Note: the PDK is modified. The flow below ran on IHP SG13G2 with a modified .lib file, in which the cells' delays, pin capacitances and power were randomly rescaled. The results are therefore not those of the original IHP SG13G2. The other PDK files (.lef, .gds, wire RC) are unchanged.

[src/rtl/load_store_ctrl_pkg.sv]
// Shared types and constants for the load/store controller.
// Holds the FSM state enum, funct3 width codes, exception causes and decode helpers.
package load_store_ctrl_pkg;

  typedef enum logic [1:0] {
    IDLE     = 2'd0,
    REQ      = 2'd1,
    WAIT_RSP = 2'd2
  } lsu_state_t;

  localparam logic [2:0] F3_B  = 3'b000;
  localparam logic [2:0] F3_H  = 3'b001;
  localparam logic [2:0] F3_W  = 3'b010;
  localparam logic [2:0] F3_BU = 3'b100;
  localparam logic [2:0] F3_HU = 3'b101;

  localparam logic [1:0] EXC_LOAD_MISALIGNED  = 2'b00;
  localparam logic [1:0] EXC_STORE_MISALIGNED = 2'b01;
  localparam logic [1:0] EXC_ILLEGAL_WIDTH    = 2'b10;

  // Unsigned widths only exist for loads; stores accept B/H/W.
  function automatic logic f3_legal(input logic is_load, input logic [2:0] funct3);
    if (is_load)
      return (funct3 == F3_B) || (funct3 == F3_H) || (funct3 == F3_W) ||
             (funct3 == F3_BU) || (funct3 == F3_HU);
    else
      return (funct3 == F3_B) || (funct3 == F3_H) || (funct3 == F3_W);
  endfunction

  function automatic logic addr_misaligned(input logic [2:0] funct3, input logic [1:0] offset);
    case (funct3[1:0])
      2'b01:   return offset[0];
      2'b10:   return offset != 2'b00;
      default: return 1'b0;
    endcase
  endfunction

endpackage

[src/rtl/load_store_ctrl_if.sv]
// Data-memory request/response bus between the load/store controller and memory.
interface load_store_ctrl_if;
  logic        req;
  logic        gnt;
  logic        we;
  logic [31:0] addr;
  logic [3:0]  be;
  logic [31:0] wdata;
  logic        rvalid;
  logic [31:0] rdata;

  modport master (output req, we, addr, be, wdata, input gnt, rvalid, rdata);
  modport slave  (input req, we, addr, be, wdata, output gnt, rvalid, rdata);
endinterface

[src/rtl/lsu_load_align.sv]
// Load return alignment: picks the addressed byte/half lane and sign- or zero-extends it.
module lsu_load_align
  import load_store_ctrl_pkg::*;
(
  input  logic [31:0] rdata_i,
  input  logic [1:0]  offset_i,
  input  logic [2:0]  funct3_i,
  output logic [31:0] data_o
);

  logic [7:0]  byte_sel;
  logic [15:0] half_sel;

  always_comb begin
    byte_sel = rdata_i[{offset_i, 3'b000} +: 8];
    half_sel = offset_i[1] ? rdata_i[31:16] : rdata_i[15:0];
    case (funct3_i)
      F3_B:    data_o = {{24{byte_sel[7]}}, byte_sel};
      F3_H:    data_o = {{16{half_sel[15]}}, half_sel};
      F3_BU:   data_o = {24'd0, byte_sel};
      F3_HU:   data_o = {16'd0, half_sel};
      default: data_o = rdata_i;
    endcase
  end

endmodule

[src/rtl/load_store_ctrl.sv]
// Load/store unit controller: issues one aligned data-memory access per EX memory op,
// stalls the pipeline until completion, and flags misaligned or illegal-width ops.
//
// state    | meaning
// IDLE     | no access in flight; decode EX op, accept or raise exception
// REQ      | dmem_req high with latched addr/be/wdata/we until gnt
// WAIT_RSP | load granted; waiting for rvalid to write back
module load_store_ctrl
  import load_store_ctrl_pkg::*;
(
  input  logic                      clk,
  input  logic                      rst_n,
  input  logic                      ex_valid_i,
  input  logic                      ex_is_load_i,
  input  logic                      ex_is_store_i,
  input  logic [2:0]                ex_funct3_i,
  input  logic [31:0]               ex_addr_i,
  input  logic [31:0]               ex_wdata_i,
  input  logic [4:0]                ex_rd_i,
  load_store_ctrl_if.master         dmem,
  output logic                      ldst_stall_o,
  output logic                      wb_valid_o,
  output logic [4:0]                wb_rd_o,
  output logic [31:0]               wb_data_o,
  output logic                      exc_valid_o,
  output logic [1:0]                exc_cause_o
);

  lsu_state_t  state_q, state_d;
  logic        we_q;
  logic [31:0] addr_q;
  logic [3:0]  be_q;
  logic [31:0] wdata_q;
  logic [4:0]  rd_q;
  logic [2:0]  funct3_q;
  logic [1:0]  offset_q;
  logic        exc_valid_q;
  logic [1:0]  exc_cause_q;

  logic        op_load, op_store, op_valid, op_illegal, op_misal;
  logic        accept, exc_d, stall, wb_valid;
  logic [1:0]  exc_cause_d;
  logic [3:0]  be_d;
  logic [31:0] wdata_d;
  logic [31:0] load_data;

  // A simultaneous load+store flag resolves to a load.
  assign op_load    = ex_is_load_i;
  assign op_store   = ex_is_store_i & ~ex_is_load_i;
  assign op_valid   = ex_valid_i & (op_load | op_store);
  assign op_illegal = ~f3_legal(op_load, ex_funct3_i);
  assign op_misal   = addr_misaligned(ex_funct3_i, ex_addr_i[1:0]);

  always_comb begin
    case (ex_funct3_i[1:0])
      2'b00: begin
        be_d    = 4'b0001 << ex_addr_i[1:0];
        wdata_d = {4{ex_wdata_i[7:0]}};
      end
      2'b01: begin
        be_d    = ex_addr_i[1] ? 4'b1100 : 4'b0011;
        wdata_d = {2{ex_wdata_i[15:0]}};
      end
      default: begin
        be_d    = 4'b1111;
        wdata_d = ex_wdata_i;
      end
    endcase
  end

  always_comb begin
    state_d     = state_q;
    stall       = 1'b0;
    accept      = 1'b0;
    wb_valid    = 1'b0;
    exc_d       = 1'b0;
    exc_cause_d = EXC_ILLEGAL_WIDTH;
    case (state_q)
      IDLE: begin
        if (op_valid) begin
          if (op_illegal || op_misal) begin
            exc_d       = 1'b1;
            exc_cause_d = op_illegal ? EXC_ILLEGAL_WIDTH :
                          (op_load ? EXC_LOAD_MISALIGNED : EXC_STORE_MISALIGNED);
          end else begin
            accept  = 1'b1;
            stall   = 1'b1;
            state_d = REQ;
          end
        end
      end
      REQ: begin
        stall = 1'b1;
        if (dmem.gnt) begin
          if (we_q) begin
            stall   = 1'b0;
            state_d = IDLE;
          end else begin
            state_d = WAIT_RSP;
          end
        end
      end
      WAIT_RSP: begin
        stall = 1'b1;
        if (dmem.rvalid) begin
          stall    = 1'b0;
          wb_valid = 1'b1;
          state_d  = IDLE;
        end
      end
      default: state_d = IDLE;
    endcase
  end

  always_ff @(posedge clk or negedge rst_n) begin
    if (!rst_n) state_q <= IDLE;
    else        state_q <= state_d;
  end

  always_ff @(posedge clk or negedge rst_n) begin
    if (!rst_n) begin
      we_q        <= 1'b0;
      addr_q      <= '0;
      be_q        <= '0;
      wdata_q     <= '0;
      rd_q        <= '0;
      funct3_q    <= '0;
      offset_q    <= '0;
      exc_valid_q <= 1'b0;
      exc_cause_q <= '0;
    end else begin
      exc_valid_q <= exc_d;
      if (exc_d) exc_cause_q <= exc_cause_d;
      if (accept) begin
        we_q     <= op_store;
        addr_q   <= {ex_addr_i[31:2], 2'b00};
        be_q     <= be_d;
        wdata_q  <= wdata_d;
        rd_q     <= ex_rd_i;
        funct3_q <= ex_funct3_i;
        offset_q <= ex_addr_i[1:0];
      end
    end
  end

  lsu_load_align u_load_align (
    .rdata_i  (dmem.rdata),
    .offset_i (offset_q),
    .funct3_i (funct3_q),
    .data_o   (load_data)
  );

  assign dmem.req     = (state_q == REQ);
  assign dmem.we      = we_q;
  assign dmem.addr    = addr_q;
  assign dmem.be      = be_q;
  assign dmem.wdata   = wdata_q;

  assign ldst_stall_o = stall;
  assign wb_valid_o   = wb_valid;
  assign wb_rd_o      = wb_valid ? rd_q : 5'd0;
  assign wb_data_o    = wb_valid ? load_data : 32'd0;
  assign exc_valid_o  = exc_valid_q;
  assign exc_cause_o  = exc_cause_q;

endmodule

[src/flat_wrapper.sv]
// flat-port wrapper written by rule: the top's interface ports become plain ports
module load_store_ctrl_flat import load_store_ctrl_pkg::*;
  (clk, rst_n, ex_valid_i, ex_is_load_i, ex_is_store_i, ex_funct3_i, ex_addr_i, ex_wdata_i, ex_rd_i, ldst_stall_o, wb_valid_o, wb_rd_o, wb_data_o, exc_valid_o, exc_cause_o, dmem_req, dmem_we, dmem_addr, dmem_be, dmem_wdata, dmem_gnt, dmem_rvalid, dmem_rdata);
  load_store_ctrl_if dmem_i ();
  input  logic clk;
  input  logic rst_n;
  input  logic ex_valid_i;
  input  logic ex_is_load_i;
  input  logic ex_is_store_i;
  input  logic [2:0] ex_funct3_i;
  input  logic [31:0] ex_addr_i;
  input  logic [31:0] ex_wdata_i;
  input  logic [4:0] ex_rd_i;
  output logic ldst_stall_o;
  output logic wb_valid_o;
  output logic [4:0] wb_rd_o;
  output logic [31:0] wb_data_o;
  output logic exc_valid_o;
  output logic [1:0] exc_cause_o;
  output wire logic [$bits(dmem_i.req)-1:0] dmem_req;
  output wire logic [$bits(dmem_i.we)-1:0] dmem_we;
  output wire logic [$bits(dmem_i.addr)-1:0] dmem_addr;
  output wire logic [$bits(dmem_i.be)-1:0] dmem_be;
  output wire logic [$bits(dmem_i.wdata)-1:0] dmem_wdata;
  input wire logic [$bits(dmem_i.gnt)-1:0] dmem_gnt;
  input wire logic [$bits(dmem_i.rvalid)-1:0] dmem_rvalid;
  input wire logic [$bits(dmem_i.rdata)-1:0] dmem_rdata;
  assign dmem_req = dmem_i.req;
  assign dmem_we = dmem_i.we;
  assign dmem_addr = dmem_i.addr;
  assign dmem_be = dmem_i.be;
  assign dmem_wdata = dmem_i.wdata;
  assign dmem_i.gnt = dmem_gnt;
  assign dmem_i.rvalid = dmem_rvalid;
  assign dmem_i.rdata = dmem_rdata;
  load_store_ctrl u_core (.clk(clk), .rst_n(rst_n), .ex_valid_i(ex_valid_i), .ex_is_load_i(ex_is_load_i), .ex_is_store_i(ex_is_store_i), .ex_funct3_i(ex_funct3_i), .ex_addr_i(ex_addr_i), .ex_wdata_i(ex_wdata_i), .ex_rd_i(ex_rd_i), .dmem(dmem_i), .ldst_stall_o(ldst_stall_o), .wb_valid_o(wb_valid_o), .wb_rd_o(wb_rd_o), .wb_data_o(wb_data_o), .exc_valid_o(exc_valid_o), .exc_cause_o(exc_cause_o));
endmodule
[config.mk]
export PLATFORM = ihp-sg13g2
export DESIGN_NAME = load_store_ctrl_flat
export DESIGN_NICKNAME = d
export VERILOG_FILES = /design/src/rtl/load_store_ctrl_pkg.sv /design/src/rtl/load_store_ctrl_if.sv /design/src/rtl/lsu_load_align.sv /design/src/rtl/load_store_ctrl.sv /design/src/flat_wrapper.sv
export SDC_FILE = /design/constraint.sdc
export NUM_CORES = 1
export LEC_CHECK = 0
export ABC_AREA = 1
export BUFFER_PORTS_ARGS = -buffer_cell sg13g2_buf_2
export CAP_MARGIN = 0
export CELL_PAD_IN_SITES_DETAIL_PLACEMENT = 1
export CELL_PAD_IN_SITES_GLOBAL_PLACEMENT = 1
export CORE_MARGIN = 20
export CORE_UTILIZATION = 40
export DETAILED_ROUTE_END_ITERATION = 7
export HOLD_SLACK_MARGIN = 0.12
export LIB_FILES = /design/modified/sg13g2_stdcell_typ_1p20V_25C.lib
export PLACE_DENSITY = 0.95
export SYNTH_ARGS = -nofsm -noshare
export SYNTH_HDL_FRONTEND = slang
export SYNTH_SLANG_ARGS = --single-unit
[constraint.sdc]
create_clock -name clk -period 2.3 [get_ports clk]
set_input_delay 0.46 -clock clk [delete_from_list [all_inputs] [get_ports clk]]
set_output_delay 0.46 -clock clk [all_outputs]
set_load 0.02 [all_outputs]
[ihp-sg13g2_excerpts/config.mk]
# Excerpt of ihp-sg13g2/config.mk
# A value set with ?= is a default, which the design's own settings replace.
export DONT_USE_CELLS += \
sg13g2_lgcp_1 \
sg13g2_sighold \
sg13g2_slgcp_1 \
sg13g2_dfrbp_2
export CORE_MARGIN ?= 17.5
export PLACE_DENSITY ?= 0.65
export MIN_ROUTING_LAYER    ?= Metal2
export MAX_ROUTING_LAYER    ?= Metal5
[ihp-sg13g2_excerpts/tech.lef]
# Excerpt of ihp-sg13g2/lef/sg13g2_tech.lef
LAYER Metal2
  TYPE ROUTING ;
  DIRECTION VERTICAL ;
  PITCH 0.48 ;
  WIDTH 0.20 ;
END Metal2
LAYER Metal3
  TYPE ROUTING ;
  DIRECTION HORIZONTAL ;
  PITCH 0.42 ;
  WIDTH 0.20 ;
END Metal3
LAYER Metal4
  TYPE ROUTING ;
  DIRECTION VERTICAL ;
  PITCH 0.48 ;
  WIDTH 0.20 ;
END Metal4
LAYER Metal5
  TYPE ROUTING ;
  DIRECTION HORIZONTAL ;
  PITCH 0.42 ;
  WIDTH 0.20 ;
END Metal5
# Excerpt of ihp-sg13g2/lef/sg13g2_stdcell.lef
SITE CoreSite
  CLASS CORE ;
  SIZE 0.48 BY 3.78 ;
END CoreSite
[ihp-sg13g2_excerpts/setRC.tcl]
# Excerpt of ihp-sg13g2/setRC.tcl
# Resistance in kohm and capacitance in pF, per um of wire. Final timing uses extracted values instead.
set_layer_rc -layer Metal2 -resistance 2.53519E-03 -capacitance 1.69121E-04
set_layer_rc -layer Metal3 -resistance 1.54329E-03 -capacitance 1.82832E-04
set_layer_rc -layer Metal4 -resistance 6.31424E-04 -capacitance 1.66454E-04
set_layer_rc -layer Metal5 -resistance 6.84051E-04 -capacitance 8.57431E-05
set_wire_rc -signal -resistance 2.07259E-03 -capacitance 1.73072E-04
set_wire_rc -clock -resistance 2.48603E-03 -capacitance 1.44812E-04
[ihp-sg13g2_excerpts/modified/cells.lib]
/* Modified .lib (not the original IHP SG13G2 values) */
/* An excerpt, not the whole library; the values are the modified ones that the flow read. Cells:
   for some kinds of gate, the type with the most total area after synthesis of the first run. Some
   cells of the worst setup path after synthesis of the first run are included. Delay tables are
   given for some arcs of that path, cut to the rows and columns near its slews and loads. Further
   tables are examples, with their first few index points only. Everything else is left out. */
/* /design/modified/sg13g2_stdcell_typ_1p20V_25C.lib (modified) */
library (sg13g2_stdcell_typ_1p20V_25C) {
  delay_model : table_lookup;
  capacitive_load_unit (1,pf);
  leakage_power_unit : "1pW";
  time_unit : "1ns";
  voltage_unit : "1V";
  nom_voltage : 1.2;
  power_lut_template (POWER_7x7ds1) {
    variable_1 : input_transition_time;
    variable_2 : total_output_net_capacitance;
  }
  lu_table_template (TIMING_DELAY_7x7ds1) {
    variable_1 : input_net_transition;
    variable_2 : total_output_net_capacitance;
  }
  power_lut_template (passive_POWER_7x1ds1) {
    variable_1 : input_transition_time;
  }
  cell (sg13g2_a21oi_1) {
    area : 9.072;
    cell_leakage_power : 133.938;
    pin (Y) {
      direction : "output";
      function : "!((A1*A2)+B1)";
      max_capacitance : 0.3;
      timing () {
        related_pin : "A1";
        timing_sense : negative_unate;
        timing_type : combinational;
        cell_rise (TIMING_DELAY_7x7ds1) {
          index_1 ("0.0186, 0.0966, 0.174");
          index_2 ("0.001, 0.0234");
          values ( \
            "0.0576995, 0.219805", \
            "0.0893568, 0.259729", \
            "0.106686, 0.293296" \
          );
        }
      }
    }
    pin (A1) {
      direction : "input";
      capacitance : 0.00271253;
      rise_capacitance : 0.00268733;
      fall_capacitance : 0.00273773;
    }
    pin (A2) {
      direction : "input";
      capacitance : 0.00274454;
      rise_capacitance : 0.00278624;
      fall_capacitance : 0.00270284;
    }
    pin (B1) {
      direction : "input";
      capacitance : 0.00259046;
      rise_capacitance : 0.00265392;
      fall_capacitance : 0.00252701;
    }
  }
  cell (sg13g2_and2_1) {
    area : 9.072;
    cell_leakage_power : 165.132;
    pin (X) {
      direction : "output";
      function : "(A*B)";
      max_capacitance : 0.3;
      timing () {
        related_pin : "A";
        timing_sense : positive_unate;
        timing_type : combinational;
        cell_rise (TIMING_DELAY_7x7ds1) {
          index_1 ("0.0186, 0.0966, 0.174");
          index_2 ("0.001, 0.0234, 0.039");
          values ( \
            "0.0470712, 0.0959082, 0.126937", \
            "0.0699259, 0.119454, 0.150429", \
            "0.0849238, 0.135038, 0.166174" \
          );
        }
      }
    }
    pin (A) {
      direction : "input";
      capacitance : 0.00200862;
      rise_capacitance : 0.00201005;
      fall_capacitance : 0.00200718;
    }
    pin (B) {
      direction : "input";
      capacitance : 0.00200353;
      rise_capacitance : 0.00204571;
      fall_capacitance : 0.00196136;
    }
  }
  cell (sg13g2_buf_2) {
    area : 9.072;
    pin (X) {
      direction : "output";
      function : "A";
      max_capacitance : 0.6;
      timing () {
        related_pin : "A";
        timing_sense : positive_unate;
        timing_type : combinational;
        cell_rise (TIMING_DELAY_7x7ds1) {
          index_1 ("0.0186, 0.0966, 0.174");
          index_2 ("0.001, 0.0468, 0.078");
          values ( \
            "0.0426119, 0.0959135, 0.129175", \
            "0.0710664, 0.125189, 0.158414", \
            "0.0894771, 0.144726, 0.178002" \
          );
        }
      }
    }
    pin (A) {
      direction : "input";
      capacitance : 0.00288119;
      rise_capacitance : 0.0029293;
      fall_capacitance : 0.00283307;
    }
  }
  cell (sg13g2_buf_8) {
    area : 23.5872;
    cell_leakage_power : 477.956;
    pin (X) {
      direction : "output";
      function : "A";
      max_capacitance : 2.4;
      timing () {
        related_pin : "A";
        timing_sense : positive_unate;
        timing_type : combinational;
        cell_fall (TIMING_DELAY_7x7ds1) {
          index_1 ("0.0186, 0.0966, 0.174");
          index_2 ("0.001, 0.1872");
          values ( \
            "0.047911, 0.0977238", \
            "0.0761505, 0.126883", \
            "0.0949521, 0.147329" \
          );
        }
      }
    }
    pin (A) {
      direction : "input";
      capacitance : 0.00942236;
      rise_capacitance : 0.00957974;
      fall_capacitance : 0.00926499;
    }
  }
  cell (sg13g2_dfrbpq_1) {
    area : 48.9888;
    cell_leakage_power : 658.566;
    pin (Q) {
      direction : "output";
      function : "IQ";
      max_capacitance : 0.3;
      timing () {
        related_pin : "CLK";
        timing_sense : non_unate;
        timing_type : rising_edge;
        cell_rise (TIMING_DELAY_7x7ds1) {
          index_1 ("0.0186, 0.0966, 0.174");
          index_2 ("0.001, 0.0234, 0.039");
          values ( \
            "0.10004, 0.141796, 0.169518", \
            "0.124085, 0.166209, 0.194006", \
            "0.140513, 0.18256, 0.210349" \
          );
        }
      }
    }
    pin (CLK) {
      direction : "input";
      capacitance : 0.00290816;
      rise_capacitance : 0.00311782;
      fall_capacitance : 0.00266357;
      internal_power () {
        rise_power (passive_POWER_7x1ds1) {
          index_1 ("0.0186, 0.0966");
          values ( \
            "0.00872697, 0.0084218" \
          );
        }
      }
    }
    pin (D) {
      direction : "input";
      capacitance : 0.0014906;
      rise_capacitance : 0.00148001;
      fall_capacitance : 0.00150121;
    }
    pin (RESET_B) {
      direction : "input";
      capacitance : 0.00534099;
      rise_capacitance : 0.00535142;
      fall_capacitance : 0.0053323;
    }
    ff (IQ,IQN) {
      clear : "RESET_B'";
      clocked_on : "CLK";
      next_state : "D";
    }
  }
  cell (sg13g2_inv_1) {
    area : 5.4432;
    cell_leakage_power : 55.4428;
    pin (Y) {
      direction : "output";
      function : "!(A)";
      max_capacitance : 0.3;
      timing () {
        related_pin : "A";
        timing_sense : negative_unate;
        timing_type : combinational;
        cell_rise (TIMING_DELAY_7x7ds1) {
          index_1 ("0.0186, 0.0966");
          index_2 ("0.001, 0.0234");
          values ( \
            "0.0162461, 0.0670686", \
            "0.0314684, 0.100629" \
          );
        }
      }
      internal_power () {
        related_pin : "A";
        rise_power (POWER_7x7ds1) {
          index_1 ("0.0186, 0.0966");
          index_2 ("0.001, 0.0234, 0.039");
          values ( \
            "0.00122988, 0.00158155, 0.00157671", \
            "0.00122952, 0.00138579, 0.00144788" \
          );
        }
      }
    }
    pin (A) {
      direction : "input";
      capacitance : 0.00283878;
      rise_capacitance : 0.00289001;
      fall_capacitance : 0.00278755;
    }
  }
  cell (sg13g2_nand2_1) {
    area : 7.2576;
    cell_leakage_power : 106.432;
    pin (Y) {
      direction : "output";
      function : "!(A*B)";
      max_capacitance : 0.3;
      timing () {
        related_pin : "A";
        timing_sense : negative_unate;
        timing_type : combinational;
        cell_rise (TIMING_DELAY_7x7ds1) {
          index_1 ("0.0186, 0.0966, 0.174");
          index_2 ("0.001, 0.0234");
          values ( \
            "0.0247626, 0.0946777", \
            "0.0476391, 0.141169", \
            "0.0590554, 0.178006" \
          );
        }
      }
    }
    pin (A) {
      direction : "input";
      capacitance : 0.00285707;
      rise_capacitance : 0.00289836;
      fall_capacitance : 0.00281578;
    }
    pin (B) {
      direction : "input";
      capacitance : 0.00294834;
      rise_capacitance : 0.00306507;
      fall_capacitance : 0.0028316;
    }
  }
  cell (sg13g2_nor2_1) {
    area : 7.2576;
    cell_leakage_power : 80.4358;
    pin (Y) {
      direction : "output";
      function : "!(A+B)";
      max_capacitance : 0.3;
      timing () {
        related_pin : "B";
        timing_sense : negative_unate;
        timing_type : combinational;
        cell_rise (TIMING_DELAY_7x7ds1) {
          index_1 ("0.0186, 0.0966");
          index_2 ("0.001, 0.0234, 0.039");
          values ( \
            "0.0311905, 0.147738, 0.22702", \
            "0.0513201, 0.178805, 0.258175" \
          );
        }
        cell_fall (TIMING_DELAY_7x7ds1) {
          index_1 ("0.0186, 0.0966");
          index_2 ("0.001, 0.0234, 0.039");
          values ( \
            "0.0193061, 0.0648917, 0.0952257", \
            "0.0380129, 0.105407, 0.138328" \
          );
        }
      }
      internal_power () {
        related_pin : "B";
        rise_power (POWER_7x7ds1) {
          index_1 ("0.0186, 0.0966");
          index_2 ("0.001, 0.0234");
          values ( \
            "0.00154586, 0.001835", \
            "0.00148813, 0.00165971" \
          );
        }
      }
    }
    pin (A) {
      direction : "input";
      capacitance : 0.00237173;
      rise_capacitance : 0.0023495;
      fall_capacitance : 0.00239396;
    }
    pin (B) {
      direction : "input";
      capacitance : 0.00227687;
      rise_capacitance : 0.00233436;
      fall_capacitance : 0.00221937;
    }
  }
  cell (sg13g2_nor2_2) {
    area : 10.8864;
    pin (Y) {
      direction : "output";
      function : "!(A+B)";
      max_capacitance : 0.3;
      timing () {
        related_pin : "B";
        timing_sense : negative_unate;
        timing_type : combinational;
        cell_fall (TIMING_DELAY_7x7ds1) {
          index_1 ("0.0186, 0.0966");
          index_2 ("0.001, 0.0234, 0.039");
          values ( \
            "0.0173862, 0.0418972, 0.0572483", \
            "0.0339973, 0.0766038, 0.0963072" \
          );
        }
      }
    }
    pin (A) {
      direction : "input";
      capacitance : 0.00452659;
      rise_capacitance : 0.00449093;
      fall_capacitance : 0.00456225;
    }
    pin (B) {
      direction : "input";
      capacitance : 0.00437137;
      rise_capacitance : 0.00448587;
      fall_capacitance : 0.00425686;
    }
  }
  cell (sg13g2_nor2b_1) {
    area : 9.072;
    pin (Y) {
      direction : "output";
      function : "!(A+!B_N)";
      max_capacitance : 0.3;
      timing () {
        related_pin : "A";
        timing_sense : negative_unate;
        timing_type : combinational;
        cell_fall (TIMING_DELAY_7x7ds1) {
          index_1 ("0.0186, 0.0966");
          index_2 ("0.001, 0.0234");
          values ( \
            "0.0192411, 0.064867", \
            "0.0379097, 0.105413" \
          );
        }
      }
    }
    pin (A) {
      direction : "input";
      capacitance : 0.00228031;
      rise_capacitance : 0.00233796;
      fall_capacitance : 0.00222267;
    }
    pin (B_N) {
      direction : "input";
      capacitance : 0.00176743;
      rise_capacitance : 0.00179098;
      fall_capacitance : 0.00174388;
    }
  }
  cell (sg13g2_o21ai_1) {
    area : 9.072;
    cell_leakage_power : 164.632;
    pin (Y) {
      direction : "output";
      function : "!((A1+A2)*B1)";
      max_capacitance : 0.3;
      timing () {
        related_pin : "A1";
        timing_sense : negative_unate;
        timing_type : combinational;
        cell_rise (TIMING_DELAY_7x7ds1) {
          index_1 ("0.0186, 0.0966, 0.174");
          index_2 ("0.001, 0.0234, 0.039");
          values ( \
            "0.0815466, 0.272825, 0.4038", \
            "0.116325, 0.312359, 0.44368", \
            "0.138938, 0.346193, 0.477995" \
          );
        }
      }
    }
    pin (A1) {
      direction : "input";
      capacitance : 0.00296696;
      rise_capacitance : 0.00304848;
      fall_capacitance : 0.00288545;
    }
    pin (A2) {
      direction : "input";
      capacitance : 0.00293973;
      rise_capacitance : 0.00310424;
      fall_capacitance : 0.00277522;
    }
    pin (B1) {
      direction : "input";
      capacitance : 0.00282447;
      rise_capacitance : 0.00290367;
      fall_capacitance : 0.00274528;
    }
  }
  cell (sg13g2_tielo) {
    area : 7.2576;
    cell_leakage_power : 69.9961;
    pin (L_LO) {
      direction : "output";
      function : "0";
    }
  }
  cell (sg13g2_xnor2_1) {
    area : 14.5152;
    cell_leakage_power : 161.657;
    pin (Y) {
      direction : "output";
      function : "!(A^B)";
      max_capacitance : 0.3;
      timing () {
        related_pin : "A";
        timing_sense : non_unate;
        timing_type : combinational;
        cell_rise (TIMING_DELAY_7x7ds1) {
          index_1 ("0.0186, 0.0966");
          index_2 ("0.001, 0.0234, 0.039");
          values ( \
            "0.041341, 0.141675, 0.210024", \
            "0.0622727, 0.166123, 0.234748" \
          );
        }
      }
    }
    pin (A) {
      direction : "input";
      capacitance : 0.00505961;
      rise_capacitance : 0.00508948;
      fall_capacitance : 0.00502974;
    }
    pin (B) {
      direction : "input";
      capacitance : 0.00457948;
      rise_capacitance : 0.00459865;
      fall_capacitance : 0.00456031;
    }
  }
}
The following results are with the modified .lib, not the original.
Word-level counts from Yosys, hierarchy flattened

Cells that the tools add are included.

Shifts and indexed selects: 2
Equal/unequal tests: 15
Reduce and logical (&&, ||, !) cells: 11
Bitwise operators: 5
Multiplexer cells: 32

Operators by type and width:

| cell                | count |
|---|---|
| $pmux 32 s4         | 1 |
| $pmux 32 s2         | 1 |
| $mux 32             | 1 |
| $shiftx 32x6->8     | 1 |
| $mux 2              | 9 |
| $mux 16             | 1 |
| $mux 1              | 13 |
| $eq 3x3->1 const B  | 4 |
| $pmux 4 s2          | 1 |
| $eq 3x1->1 const B  | 2 |
| $logic_not 3->1     | 2 |
| $pmux 2 s3          | 1 |
| $logic_or 1x1->1    | 5 |
| $mux 5              | 1 |
| $eq 2x1->1 const B  | 2 |
| $eq 2x2->1 const B  | 2 |
| $logic_not 2->1     | 2 |
| $mux 4              | 1 |
| $ne 2x1->1 const B  | 2 |
| $ne 2x2->1 const B  | 2 |
| $reduce_and 4->1    | 1 |
| $shl 1x2->4 const A | 1 |
| $eq 3x2->1 const B  | 1 |
| $pmux 1 s3          | 1 |
| other kinds (5)     | 7 |

Register bits after elaboration: 82
Output and inout port bits: 112
Logic and storage cells: 75
Bits of input ports: 111

Longest topological paths before layout

Gate-level depths: netlist of the first run.

Depth in word-level cells: 11
Gate-level depth with buffers: 12

By module

Synthesis of the first run repeated with hierarchy kept, for this count alone.

Cell total of the unflattened synthesis: 684
Area total of the unflattened synthesis: 9215.3 sq um

Modules (own cells, without submodules):

| module          | cells an instance | sequential area each (sq um) | area each (sq um) | instances |
|---|---|---|---|---|
| load_store_ctrl | 503               | 4017.1                       | 7664.0            | 1 |
| lsu_load_align  | 181               | 0.0                          | 1551.3            | 1 |

Least setup slack after synthesis of the first run

OpenSTA, ideal clock, no wires.

Path type: input-to-output
Start point: input ex_funct3_i[0]
End point: output ldst_stall_o
Arrival: 985 ps
Cell stages on the path: 10
Path buffers: 3
Slack: 855 ps
Path through: buf_8 -> inv_1 -> nor2_1 -> nor2_1 -> nor2_2 -> nor3_2 -> buf_2 -> buf_2 -> nor2b_1 -> inv_1

Cells in the longest elaborated chain, start to end: 11

Ends and longest elaborated chain:

| element                                       | line                                                 | source |
|---|---|---|
| from (decl)                                   | flat_wrapper.sv:10                                   | `input logic [2:0] ex_funct3_i;` |
| $eq 3x1->1 or $logic_not 3->1 (tied branches) | load_store_ctrl_pkg.sv:24, load_store_ctrl_pkg.sv:27 |  |
| $logic_or 1x1->1 (2 in a row)                 | load_store_ctrl_pkg.sv:24, load_store_ctrl_pkg.sv:27 |  |
| $logic_or 1x1->1                              | load_store_ctrl_pkg.sv:24                            | `return (funct3 == F3_B) \|\| (funct3 == F3_H) \|\| (funct3 == F3_W) \|\|` |
| $logic_or 1x1->1                              | load_store_ctrl_pkg.sv:25                            | `(funct3 == F3_BU) \|\| (funct3 == F3_HU);` |
| $mux 1                                        | load_store_ctrl_pkg.sv:23                            | `if (is_load)` |
| $not 1->1                                     | load_store_ctrl.sv:51                                | `assign op_illegal = ~f3_legal(op_load, ex_funct3_i);` |
| $logic_or 1x1->1 (*)                          | load_store_ctrl.sv:81                                | `if (op_illegal \|\| op_misal) begin` |
| $mux 1 (*)                                    | load_store_ctrl.sv:81                                |  |
| $mux 1 (*)                                    | load_store_ctrl.sv:80                                | `if (op_valid) begin` |
| $pmux 1 s3 (*)                                | load_store_ctrl.sv:78                                | `case (state_q)` |
| to (decl)                                     | flat_wrapper.sv:14                                   | `output logic ldst_stall_o;` |

Mark *: on every way between the ends. The rest lies on a longest branch, timed or not.

Worst setup path in the final report of the first run

Start point: input ex_funct3_i[1]
End point: output ldst_stall_o

The elaborated chain is that of the path after synthesis.

Cells and area after synthesis of the first run, for the excerpt's cell types

Cells by type:

| cell type        | count | area of all instances (sq um) |
|---|---|---|
| dfrbpq_1         | 82    | 4017.1 |
| nor2_1           | 288   | 2090.2 |
| nor2b_1          | 37    | 335.7 |
| nor2_2           | 25    | 272.2 |
| inv_1            | 46    | 250.4 |
| a21oi_1          | 27    | 244.9 |
| nand2_1          | 27    | 196.0 |
| buf_8            | 8     | 188.7 |
| and2_1           | 17    | 154.2 |
| o21ai_1          | 9     | 81.6 |
| buf_2            | 8     | 72.6 |
| xnor2_1          | 1     | 14.5 |
| tielo            | 1     | 7.3 |
| other types (13) | 93    | 1081.4 |
| all cells        | 669   | 9006.7 |

Worst setup path after synthesis of the first run, arc by arc

OpenSTA, ideal clock, no wires.

Path type: input-to-output
Input arrival: 0.4600 ns

Arcs:

| cell type | timing arc | edges      | input transition (ns) | fanout | load capacitance (pF) | arc delay (ns) | output arrival (ns) |
|---|---|---|---|---|---|---|---|
| buf_8     | A->X       | fall->fall | 0.0000                | 9      | 0.0261                | 0.0479         | 0.5079 |
| inv_1     | A->Y       | fall->rise | 0.0188                | 3      | 0.0076                | 0.0312         | 0.5391 |
| nor2_1    | B->Y       | rise->fall | 0.0304                | 2      | 0.0044                | 0.0296         | 0.5687 |
| nor2_1    | B->Y       | fall->rise | 0.0226                | 1      | 0.0045                | 0.0504         | 0.6191 |
| nor2_2    | B->Y       | rise->fall | 0.0494                | 3      | 0.0105                | 0.0373         | 0.6565 |
| nor3_2    | B->Y       | fall->rise | 0.0290                | 1      | 0.0029                | 0.0674         | 0.7239 |
| buf_2     | A->X       | rise->rise | 0.0658                | 7      | 0.0272                | 0.0906         | 0.8145 |
| buf_2     | A->X       | rise->rise | 0.0509                | 10     | 0.0234                | 0.0806         | 0.8950 |
| nor2b_1   | A->Y       | rise->fall | 0.0451                | 1      | 0.0028                | 0.0298         | 0.9248 |
| inv_1     | A->Y       | fall->rise | 0.0207                | 1      | 0.0200                | 0.0602         | 0.9850 |

Arrival: 0.9850 ns
Required time: 1.8400 ns
Slack: 0.8550 ns

The following results are with the modified .lib, not the original.
==> metrics.md, run 1 <==
| Metric | Value |
|---|---|
| Max Fclk | 580 MHz |
| Largest net degree at the start of global routing | 17 |
| Router iterations before antenna repair | 4 |
| # setup viols final | 0 |
| Gpl congestion | 0.601 |
| Detail Placement HPWL | 21500 µm |
| I/O Buffers | 220 |
| Fraction of layout cells with a size suffix above 1 | 31.2% |
| Pins over their fanout limit | 1 |
| Initial Util | 41.9% |
| I/O Pins | 223 |
| Cell Area, Synth | 0.00901 mm² |
| CP endpoint kind | output pin |
| Static Leakage | 649 nW |
| RSZ-0062 raised after global routing | no |
| WP data arrival | 1.26 ns |
| Period utilisation layout | 75.0% |
| Area of the die | 0.0361 mm² |
| Initial antenna violation count | 0 |
| Drt first-iter violations | 230 |
| Mapped Cells | 669 |
| VDD IR max | 0.00390 V |
| Max-cap violations | 0 |
| Hold Fails Final Rpt | 0 |
| Die height | 190 µm |
| Setup CP Type | in2out |
| Class of the worst hold path | reg2reg |
| Clk_skew | 0.00446 ns |
| Area grow syn2layout | 30.0% |
| CTS tree | built |
| Final Slew Violations | 0 |
| Critical Path Fanout Max | 8 |
| Root Driver | buf_8 |
| Worst-margin pin slew | 0.453 ns |
| WP data required | 1.84 ns |
| CTS Hold Buffers Added | 0 |
| CTS clk-pin slew, worst paths | 0.02 ns |
| H-tree Lvls | 4 |
| First-pass GRT wire length | 37800 µm |
| Clk sinks | 82 |
| Skew-Pair Late Insertion Delay | 0.22 ns |
| Synthesized flop and latch total | 82 |
| DRC errors left | 0 |
| Yosys synthesis warning count | 1 |
| Power Density | 442 mW/mm² |
| Seq/Total Area, Yosys | 44.6% |
| Remaining global-route overflow | 0 |
| Top_reg_cell synth | dfrbpq_1 |
| Synth cell types | 26 |
| Status | finished with violations |
| Placed insts | 911 |
| Violated checks | fanout limit |
| Well tap count | 0 |
| Die X | 190 µm |
| Total GRT Usage | 9.38% |
| Total setup buffers inserted after CTS | 0 |
| Vias in the first global route | 5208 |
| Rel. slew slack | 81.9% |
| Num CTS Buffers | 17 |
| Final setup TNS | 0 ns |
| Cts repair resizes | 0 |
| Final #Nets | 1041 |
| Final std cells w/o fill | 942 |
| Routed WL | 25700 µm |
| Post-route ant nets | 0 |
| DR WL/cell | 27.3 µm |
| ANT cells | 0 |
| DR vias/cell | 5.24 |
| Fillers | 1648 |
| Via Count | 4932 |
| Core box area | 0.0215 mm² |
| Startpoint types | primary input |
| Clock buffer depth | 2 |
| Final worst path period need | 1.72 ns |
| FP Rows | 38 |
| Syn avg cell area | 13.5 µm² |
[per-stage QoR]
| stage | area [µm²] | power, mW | setup WS [ns] | utilization [%] | hold WS [ns] |
|---|---|---|---|---|---|
| floorplan | 9010 | 3.18 | 0.855 | - | 0.191 |
| global placement | 10800 | 3.80 | 0.667 | 50.3 | 0.200 |
| detailed placement | 10800 | 3.86 | 0.572 | 50.3 | 0.201 |
| CTS | 11700 | 5.23 | 0.569 | 54.4 | 0.207 |
| global route | 11700 | 5.48 | 0.439 | 54.4 | 0.214 |
| finish | 11700 | 5.18 | 0.575 | 54.4 | 0.207 |
[cell families (layout without fill, tap and decap cells)]
logic type	Yosys count	in the layout	share of synthesized area, %
other	1	2	0.0806
AOI/OAI and AO/OA	37	37	3.77
buffers and inverters	90	362	10.1
xor gates and xnor gates	1	1	0.161
and+or+nand+nor	458	458	41.3
DFF	82	82	44.6
[critical path, stage by stage]
cell and delay (ns):
buf_2 0.08, buf_1 0.13, inv_4 0.06, nor2_1 0.05, nor2_1 0.06, nor2_2 0.05, nor3_2 0.17, nor2b_1 0.09
inv_1 0.03, buf_2 0.07
[cell type report]
cell class | count | area, µm² | area share [%]
flip-flops and latches | 82 | 4020 | 34.3
tie cells | 2 | 14.5 | 0.124
clock buffers | 31 | 876 | 7.49
inverters | 48 | 269 | 2.29
multi-input cells | 496 | 4080 | 34.8
repair buffers | 283 | 2450 | 21.0
[sequential cells by signal (all words and copies together) (netlist names)]
signal              cells
u_core.state_q          2
u_core.dmem.addr       30
u_core.dmem.wdata      32
u_core.offset_q         2
u_core.rd_q             5
u_core.funct3_q         3
u_core.dmem.we          1
u_core.exc_cause_o      2
u_core.dmem.be          4
u_core.exc_valid_o      1
[layer usage]
layer	wire length (µm)	track usage (%)
Metal3	11700	15.2
Metal4	425	0.173
Metal2	13500	23.0
Metal5	0	0
[cell usage in the layout, fill, tap and decap left out, types with 8 or more instances in the layout]
cell      count
nor2b_2      11
and2_1       17
nor2_2       25
buf_2       234
dfrbpq_1     82
buf_1        63
a21oi_1      27
o21ai_1       9
nor2_1      288
nor3_1       38
buf_16       16
nor2b_1      37
inv_1        46
nand2_1      27
nand3b_1      8
[cell usage after synthesis, types with 9 or more instances]
| cell | number | area (µm²) |
|---|---|---|
| a21oi_1 | 27 | 245 |
| inv_1 | 46 | 250 |
| nor2b_2 | 11 | 140 |
| and2_1 | 17 | 154 |
| nor2b_1 | 37 | 336 |
| o21ai_1 | 9 | 81.6 |
| nor2_2 | 25 | 272 |
| buf_1 | 17 | 123 |
| nor3_1 | 38 | 345 |
| nor2_1 | 288 | 2090 |
| nand2_1 | 27 | 196 |
| dfrbpq_1 | 82 | 4020 |
[path summary, 6_finish.rpt]
path                                         to         startpoint  cells after the start  slack [ns]
min reg2reg                      u_core.rd_q[2]     u_core.rd_q[2]                      2        0.21
max reg2reg                u_core.dmem.addr[29]  u_core.state_q[1]                      9        0.94
max in group asynchronous     u_core.dmem.be[1]              rst_n                      4        1.38
min                              u_core.rd_q[2]     u_core.rd_q[2]                      2        0.21
min in group asynchronous  u_core.dmem.addr[29]              rst_n                      1        0.39
max                                ldst_stall_o     ex_funct3_i[1]                     10        0.58
[power by group]
part / switching, mW / internal [mW]
clock: 0.491 / 0.840
combinational: 1.02 / 0.544
sequential: 0.195 / 2.08
Power figures use the tool's default switching activity.
==> run 2: changes to the inputs <==
Settings changed: ABC_AREA 1 to 0, CORE_UTILIZATION 40 to 34, PLACE_DENSITY 0.95 to 0.86.
Clock period 2.3 ns to 1.45 ns, I/O delays scaled along.
The following results are with the modified .lib, not the original.
==> run 2 against run 1 <==
Net effect: the run still ends with fanout limit unresolved; critical path depth fell by 3; first-iteration DRC count is 0.87% higher; setup slack worse by 0.52 ns; total power grew 54%; global-route usage shrank 0.80 points; die area up 3.6%; combinational power up 46%; area after synthesis shrank 11%; routed wire length is 4.3% lower; design area fell by 4.9%; sequential share of layout area grew 1.8 points; highest routed layer unchanged.
==> metrics.md, run 2 <==
| Metric | Value |
|---|---|
| Status | finished with violations |
| Violated checks | fanout limit |
| # setup viols final | 0 |
| Fraction of layout cells with a size suffix above 1 | 40.2% |
| I/O Pins | 223 |
| Root Driver | buf_8 |
| Max-cap violations | 0 |
| Final #Nets | 793 |
| Cell Area, Synth | 0.00801 mm² |
| VDD IR max | 0.00673 V |
| Final setup TNS | 0 ns |
| Area grow syn2layout | 39.0% |
| WP data required | 1.16 ns |
| Synthesized flop and latch total | 82 |
| Design area | 0.0111 mm² |
| Largest register FFs | 32 |
| Setup CP Type | reg2out |
| FP Rows | 39 |
| Clock power frac | 26.5% |
| Share of the synthesized area in the top cell type | 50.2% |
| Placed cell areas | 0.0101 mm² |
| Rel. slew slack | 87.5% |
| CTS Hold Buffers Added | 0 |
| Cell Chain, Critical Path | buf_8, mux2_1, mux2_1, nand2_2, buf_2, a21oi_1, buf_2 |
| Seq/Total Area, Yosys | 50.2% |
| Worst Setup Slack, final | 0.0512 ns |
| RR Endpoint | u_core.dmem.wdata[23] |
| Synth cell types | 26 |
| I/O Buffers | 220 |
| Final worst path period need | 1.40 ns |
| Main area contributors after synthesis | dfrbpq_1, mux2_1, a21oi_1 |
| Pins over their fanout limit | 1 |
| Critical path startpoint | u_core.offset_q[1] |
| Dpl ws | 0.00196 ns |
| CTS tree | built |
| Commonest cells after routing, fill and taps aside | buf_2, mux2_1, dfrbpq_1 |
| Die X | 193 µm |
| Detail Placement HPWL | 20200 µm |
| Num CTS Buffers | 17 |
| Area of the die | 0.0374 mm² |
| Critical Path Fanout Max | 7 |
| Core box area | 0.0226 mm² |
| Switching pwr | 2.46 mW |
| Hold Fails Final Rpt | 0 |
| ANT cells | 0 |
| Period utilisation layout | 96.5% |
| CP max stage cell | mux2_1 |
| Final Slew Violations | 0 |
| Fillers | 1531 |
| Yosys synthesis warning count | 1 |
| CP endpoint kind | output pin |
| Total GRT Usage | 8.59% |
| Commonest cells post-synth | mux2_1, dfrbpq_1, a21oi_1 |
| RSZ-0062 raised after global routing | yes |
| Skew-Pair Late Insertion Delay | 0.22 ns |
| Count leader, synth | mux2_1 |
| Top_reg_cell synth | dfrbpq_1 |
| Drt first-iter violations | 232 |
| Internal cell power | 5.53 mW |
| WP data arrival | 1.11 ns |
| Router iterations before antenna repair | 4 |
| CP bufs+invs | 3 |
| CTS clk-pin slew, worst paths | 0.02 ns |
| Class of the worst hold path | in2reg |
| Switching share of power | 30.8% |
| Yosys top cell by area | dfrbpq_1 |
| DR WL/cell | 35.4 µm |
| Routed WL | 24600 µm |
| DR vias/cell | 6.02 |
| Sequential Power Share | 45.0% |
| First-pass GRT wire length | 35600 µm |
| WP depth | 7 |
| Clk_skew | 0.00343 ns |
| Worst reg2reg path depth | 6 |
| Commonest non-fill, non-tap cell in the layout | buf_2 |
| DRC errors left | 0 |
| Largest net degree at the start of global routing | 17 |
| Via Count | 4181 |
| Die height | 193 µm |
| Syn avg cell area | 19.3 µm² |
| Combinational share of power | 28.5% |
| H-tree Lvls | 4 |
| CP peak stage delay | 0.16 ns |
| Startpoint types | register |
| FF-to-FF Start | u_core.state_q[0] |
| Clock buffer depth | 2 |
| Remaining global-route overflow | 0 |
| Max Fclk | 715 MHz |
| Initial antenna violation count | 0 |
| Mapped Cells | 414 |
| Initial Util | 35.5% |
| Well tap count | 0 |
| Post-route ant nets | 0 |
| Gpl congestion | 0.620 |
| Crit-path leading delay family | multiplexers |
| Power Density | 718 mW/mm² |
| Clk sinks | 82 |
| Critical path endpoint | wb_data_o[23] |
| Register-to-Register Setup Slack | 0.28 ns |
| Static Leakage | 850 nW |
| Vias in the first global route | 4538 |
| Worst-margin pin slew | 0.314 ns |
-- run 2: cell types whose count changed in the layout (fill, tap and decap cells not counted), sizes merged, moves of 17 or more --
cell   previous run  this run
nor3             40         0
inv              48         7
mux2              0        94
a21oi            27        44
nor2b            48        21
a21o              1        21
nor2            313        11
-- run 2: final cells by class --
cell class | count | area (µm²) | share of cell area (%)
Sequential cell | 82 | 4020 | 36.1
Multi-Input combinational cell | 287 | 3660 | 32.9
Timing Repair Buffer | 285 | 2520 | 22.7
Clock buffer | 31 | 876 | 7.88
Inverter | 7 | 38.1 | 0.342
Tie cell | 2 | 14.5 | 0.130
-- run 2: how the worst min path moves through the flow --
stage,depth (start not counted),start,slack [ns],to
after floorplan,1,u_core.rd_q[0],0.22,u_core.rd_q[0]
after global placement,1,u_core.rd_q[0],0.23,u_core.rd_q[0]
after detailed placement,2,u_core.exc_cause_o[1],0.23,u_core.exc_cause_o[1]
after CTS,2,dmem_gnt,0.20,u_core.state_q[0]
after global routing,2,dmem_gnt,0.20,u_core.state_q[0]
final,2,dmem_gnt,0.22,u_core.state_q[0]
-- run 2: power by group through the flow --
stage	clock (mW)	combinational, mW	sequential [mW]
floorplan	0	0.907	3.86
global placement	0	2.09	3.57
detailed placement	0	2.21	3.58
CTS	2.15	2.24	3.60
global route	2.24	2.45	3.66
finish	2.12	2.27	3.59
-- run 2: per-layer routing --
metal   GRT usage (%)  wire (µm)  part of all wire, %  up-vias
Metal4              0        280                  1.1        0
Metal1              -          -                    -     2071
Metal2           21.1      12800                   52     2044
Metal5              0          0                    0        -
Metal3           14.0      11500                   47       66
-- run 2: logic make-up (layout without fill, tap and decap cells) --
family,Yosys count,count (layout),synth area share [%]
AO/OA/AOI/OAI,97,97,12.6
AND/OR/NAND/NOR,96,96,10.8
multiplexers,94,94,21.3
flip-flops,82,82,50.2
buffers and inverters,44,323,5.01
other,1,2,0.0907
-- run 2: worst reg2reg max path: cells and delay by family, from the launching register on --
kind | cells | stage delay (ns)
mux | 1 | 0.18
simple gates | 1 | 0.19
buf+inv | 3 | 0.40
compound gates | 1 | 0.20
flops | 1 | 0.13
-- run 2: through the flow --
step,power [mW],instances,util [%],hold slack (ns)
3_3_place_gp,5.66,658,44.7,0.229
4_1_cts,7.98,693,48.8,0.205
5_1_grt,8.35,694,49.3,0.201
2_1_floorplan,4.77,415,-,0.220
3_5_place_dp,5.78,660,44.8,0.234
6_report,7.98,694,49.3,0.215
-- run 2: timing repair --
item / CTS / global route
gates cloned: 0 / 0
setup buffers: 2 / 1
resized for setup: 3 / 20
endpoints found under the setup margin: 22 / 28
pin swaps: 1 / 2
==> run 3: changes to the inputs <==
Settings changed: CORE_UTILIZATION 34 to 40, PLACE_DENSITY 0.86 to 0.94.
Clock period 1.45 ns to 1.7 ns, I/O delays scaled along.
The following results are with the modified .lib, not the original.
==> run 3 against run 2 <==
Net effect: the run still ends with fanout limit unresolved; hold slack improved by 0.019 ns; register-to-register slack better by 0.35 ns; via count rose by 1.3%; largest cell class unchanged; critical path depth is 1 lower; final cell count down 1.4%; die area down 12%; highest routed layer unchanged; global-route usage is 1.5 points higher.
==> metrics.md, run 3 (synthesis results as in run 2) <==
| Metric | Value |
|---|---|
| Initial antenna violation count | 0 |
| Well tap count | 0 |
| Drt first-iter violations | 273 |
| Final #Nets | 783 |
| Startpoint types | register |
| Period utilisation layout | 92.9% |
| Pins over their fanout limit | 1 |
| CP endpoint kind | output pin |
| Router iterations before antenna repair | 4 |
| Max Fclk | 633 MHz |
| Gpl congestion | 0.617 |
| Total GRT Usage | 10.1% |
| # setup viols final | 0 |
| Crit-path leading delay family | compound AO/OA/AOI/OAI gates |
| Placed cell areas | 0.0101 mm² |
| Post-route ant nets | 0 |
| CP bufs+invs | 2 |
| Area of the die | 0.0329 mm² |
| Largest register FFs | 32 |
| Setup CP Type | reg2out |
| Cell Chain, Critical Path | buf_1, mux2_1, a22oi_1, nand2b_2, a21oi_1, buf_2 |
| Class of the worst hold path | reg2reg |
| Fraction of layout cells with a size suffix above 1 | 37.6% |
| Initial Util | 41.7% |
| Final Slew Violations | 0 |
| Placed insts | 653 |
| WL Metal4 | 771 µm |
| Die height | 181 µm |
| Tot Pwr | 6.79 mW |
| H-tree Lvls | 4 |
| Commonest cells after routing, fill and taps aside | buf_2, mux2_1, dfrbpq_1 |
| Remaining global-route overflow | 0 |
| Largest net degree at the start of global routing | 17 |
| CP peak stage delay | 0.24 ns |
| FP Rows | 36 |
| WP data arrival | 1.24 ns |
| CP max stage cell | nand2b_2 |
| Final worst path period need | 1.58 ns |
| Critical Path Fanout Max | 8 |
| DRC errors left | 0 |
| Metal2 Routed Length | 14100 µm |
| Violated checks | fanout limit |
| Skew-Pair Late Insertion Delay | 0.23 ns |
| Status | finished with violations |
| Static Leakage | 611 nW |
| Final setup TNS | 0 ns |
| Detail Placement HPWL | 20400 µm |
| I/O Buffers | 220 |
| CTS clk-pin slew, worst paths | 0.02 ns |
| Area grow syn2layout | 36.7% |
| Power Density | 620 mW/mm² |
| Final std cells w/o fill | 684 |
| First-pass GRT wire length | 36400 µm |
| Clk_skew | 0.00657 ns |
| Metal3 wire len | 10200 µm |
| Rel. slew slack | 82.7% |
| Die X | 181 µm |
| Final hold slack | 0.235 ns |
| Final core area utilization | 57.0% |
| Dpl ws | 0.194 ns |
| Core box area | 0.0192 mm² |
| WP data required | 1.36 ns |
| Total setup buffers inserted after CTS | 0 |
| Hold Fails Final Rpt | 0 |
| Fillers | 1275 |
| Root Driver | buf_8 |
| CTS Hold Buffers Added | 0 |
| DR vias/cell | 6.19 |
| CTS tree | built |
| Num CTS Buffers | 17 |
| Clock buffer depth | 2 |
| I/O Pins | 223 |
| RSZ-0062 raised after global routing | no |
| ANT cells | 0 |
| Max-cap violations | 0 |
| Worst-margin pin slew | 0.434 ns |
| Cts repair resizes | 0 |
| DR WL/cell | 36.6 µm |
| Design area | 0.0109 mm² |
| Routed WL | 25100 µm |
| VDD IR max | 0.00757 V |
| Vias in the first global route | 4458 |
| Via Count | 4237 |
| Clk sinks | 82 |
| Commonest non-fill, non-tap cell in the layout | buf_2 |
| Worst Setup Slack, final | 0.121 ns |
==> run 3: cell count changes in the layout (fill, tap and decap cells not counted), moves of 2 or more <==
cell / change
buf_2: -5
nor2b_2: -2
buf_1: -3
nor2b_1: +2
a21oi_1: +12
a21oi_2: -12
==> run 3: metal layers <==
| metal | vias up | global-route usage (%) | part of all wire (%) |
|---|---|---|---|
| Metal1 | 2055 | - | - |
| Metal2 | 2069 | 27.4 | 56 |
| Metal3 | 113 | 14.1 | 41 |
| Metal4 | 0 | 0.461 | 3.1 |
| Metal5 | - | 0 | 0 |
==> run 3: layout make-up <==
cell class / count / area, µm² / area share, %
Clock buffer: 31 / 876 / 8.01
Inverter: 7 / 38.1 / 0.348
Multi-Input combinational cell: 287 / 3590 / 32.8
Sequential cell: 82 / 4020 / 36.7
Tie cell: 2 / 14.5 / 0.133
Timing Repair Buffer: 275 / 2410 / 22.1
==> run 3: path summary, 6_finish.rpt <==
path	start	endpoint	slack, ns	depth (start not counted)
setup / recovery	u_core.offset_q[1]	wb_data_o[14]	0.12	6
hold / removal	u_core.rd_q[2]	u_core.rd_q[2]	0.23	1
setup reg to reg	u_core.state_q[0]	u_core.dmem.wdata[29]	0.63	6
hold reg to reg	u_core.rd_q[2]	u_core.rd_q[2]	0.23	1
max in group asynchronous	rst_n	u_core.dmem.wdata[7]	1.01	3
min in group asynchronous	rst_n	u_core.dmem.addr[25]	0.29	1
==> run 3: power by group <==
group          total [mW]  switching [mW]  internal, mW
registers            3.05           0.270          2.78
clock network        1.81           0.678          1.14
logic                1.92            1.16         0.765
total                6.79            2.11          4.68
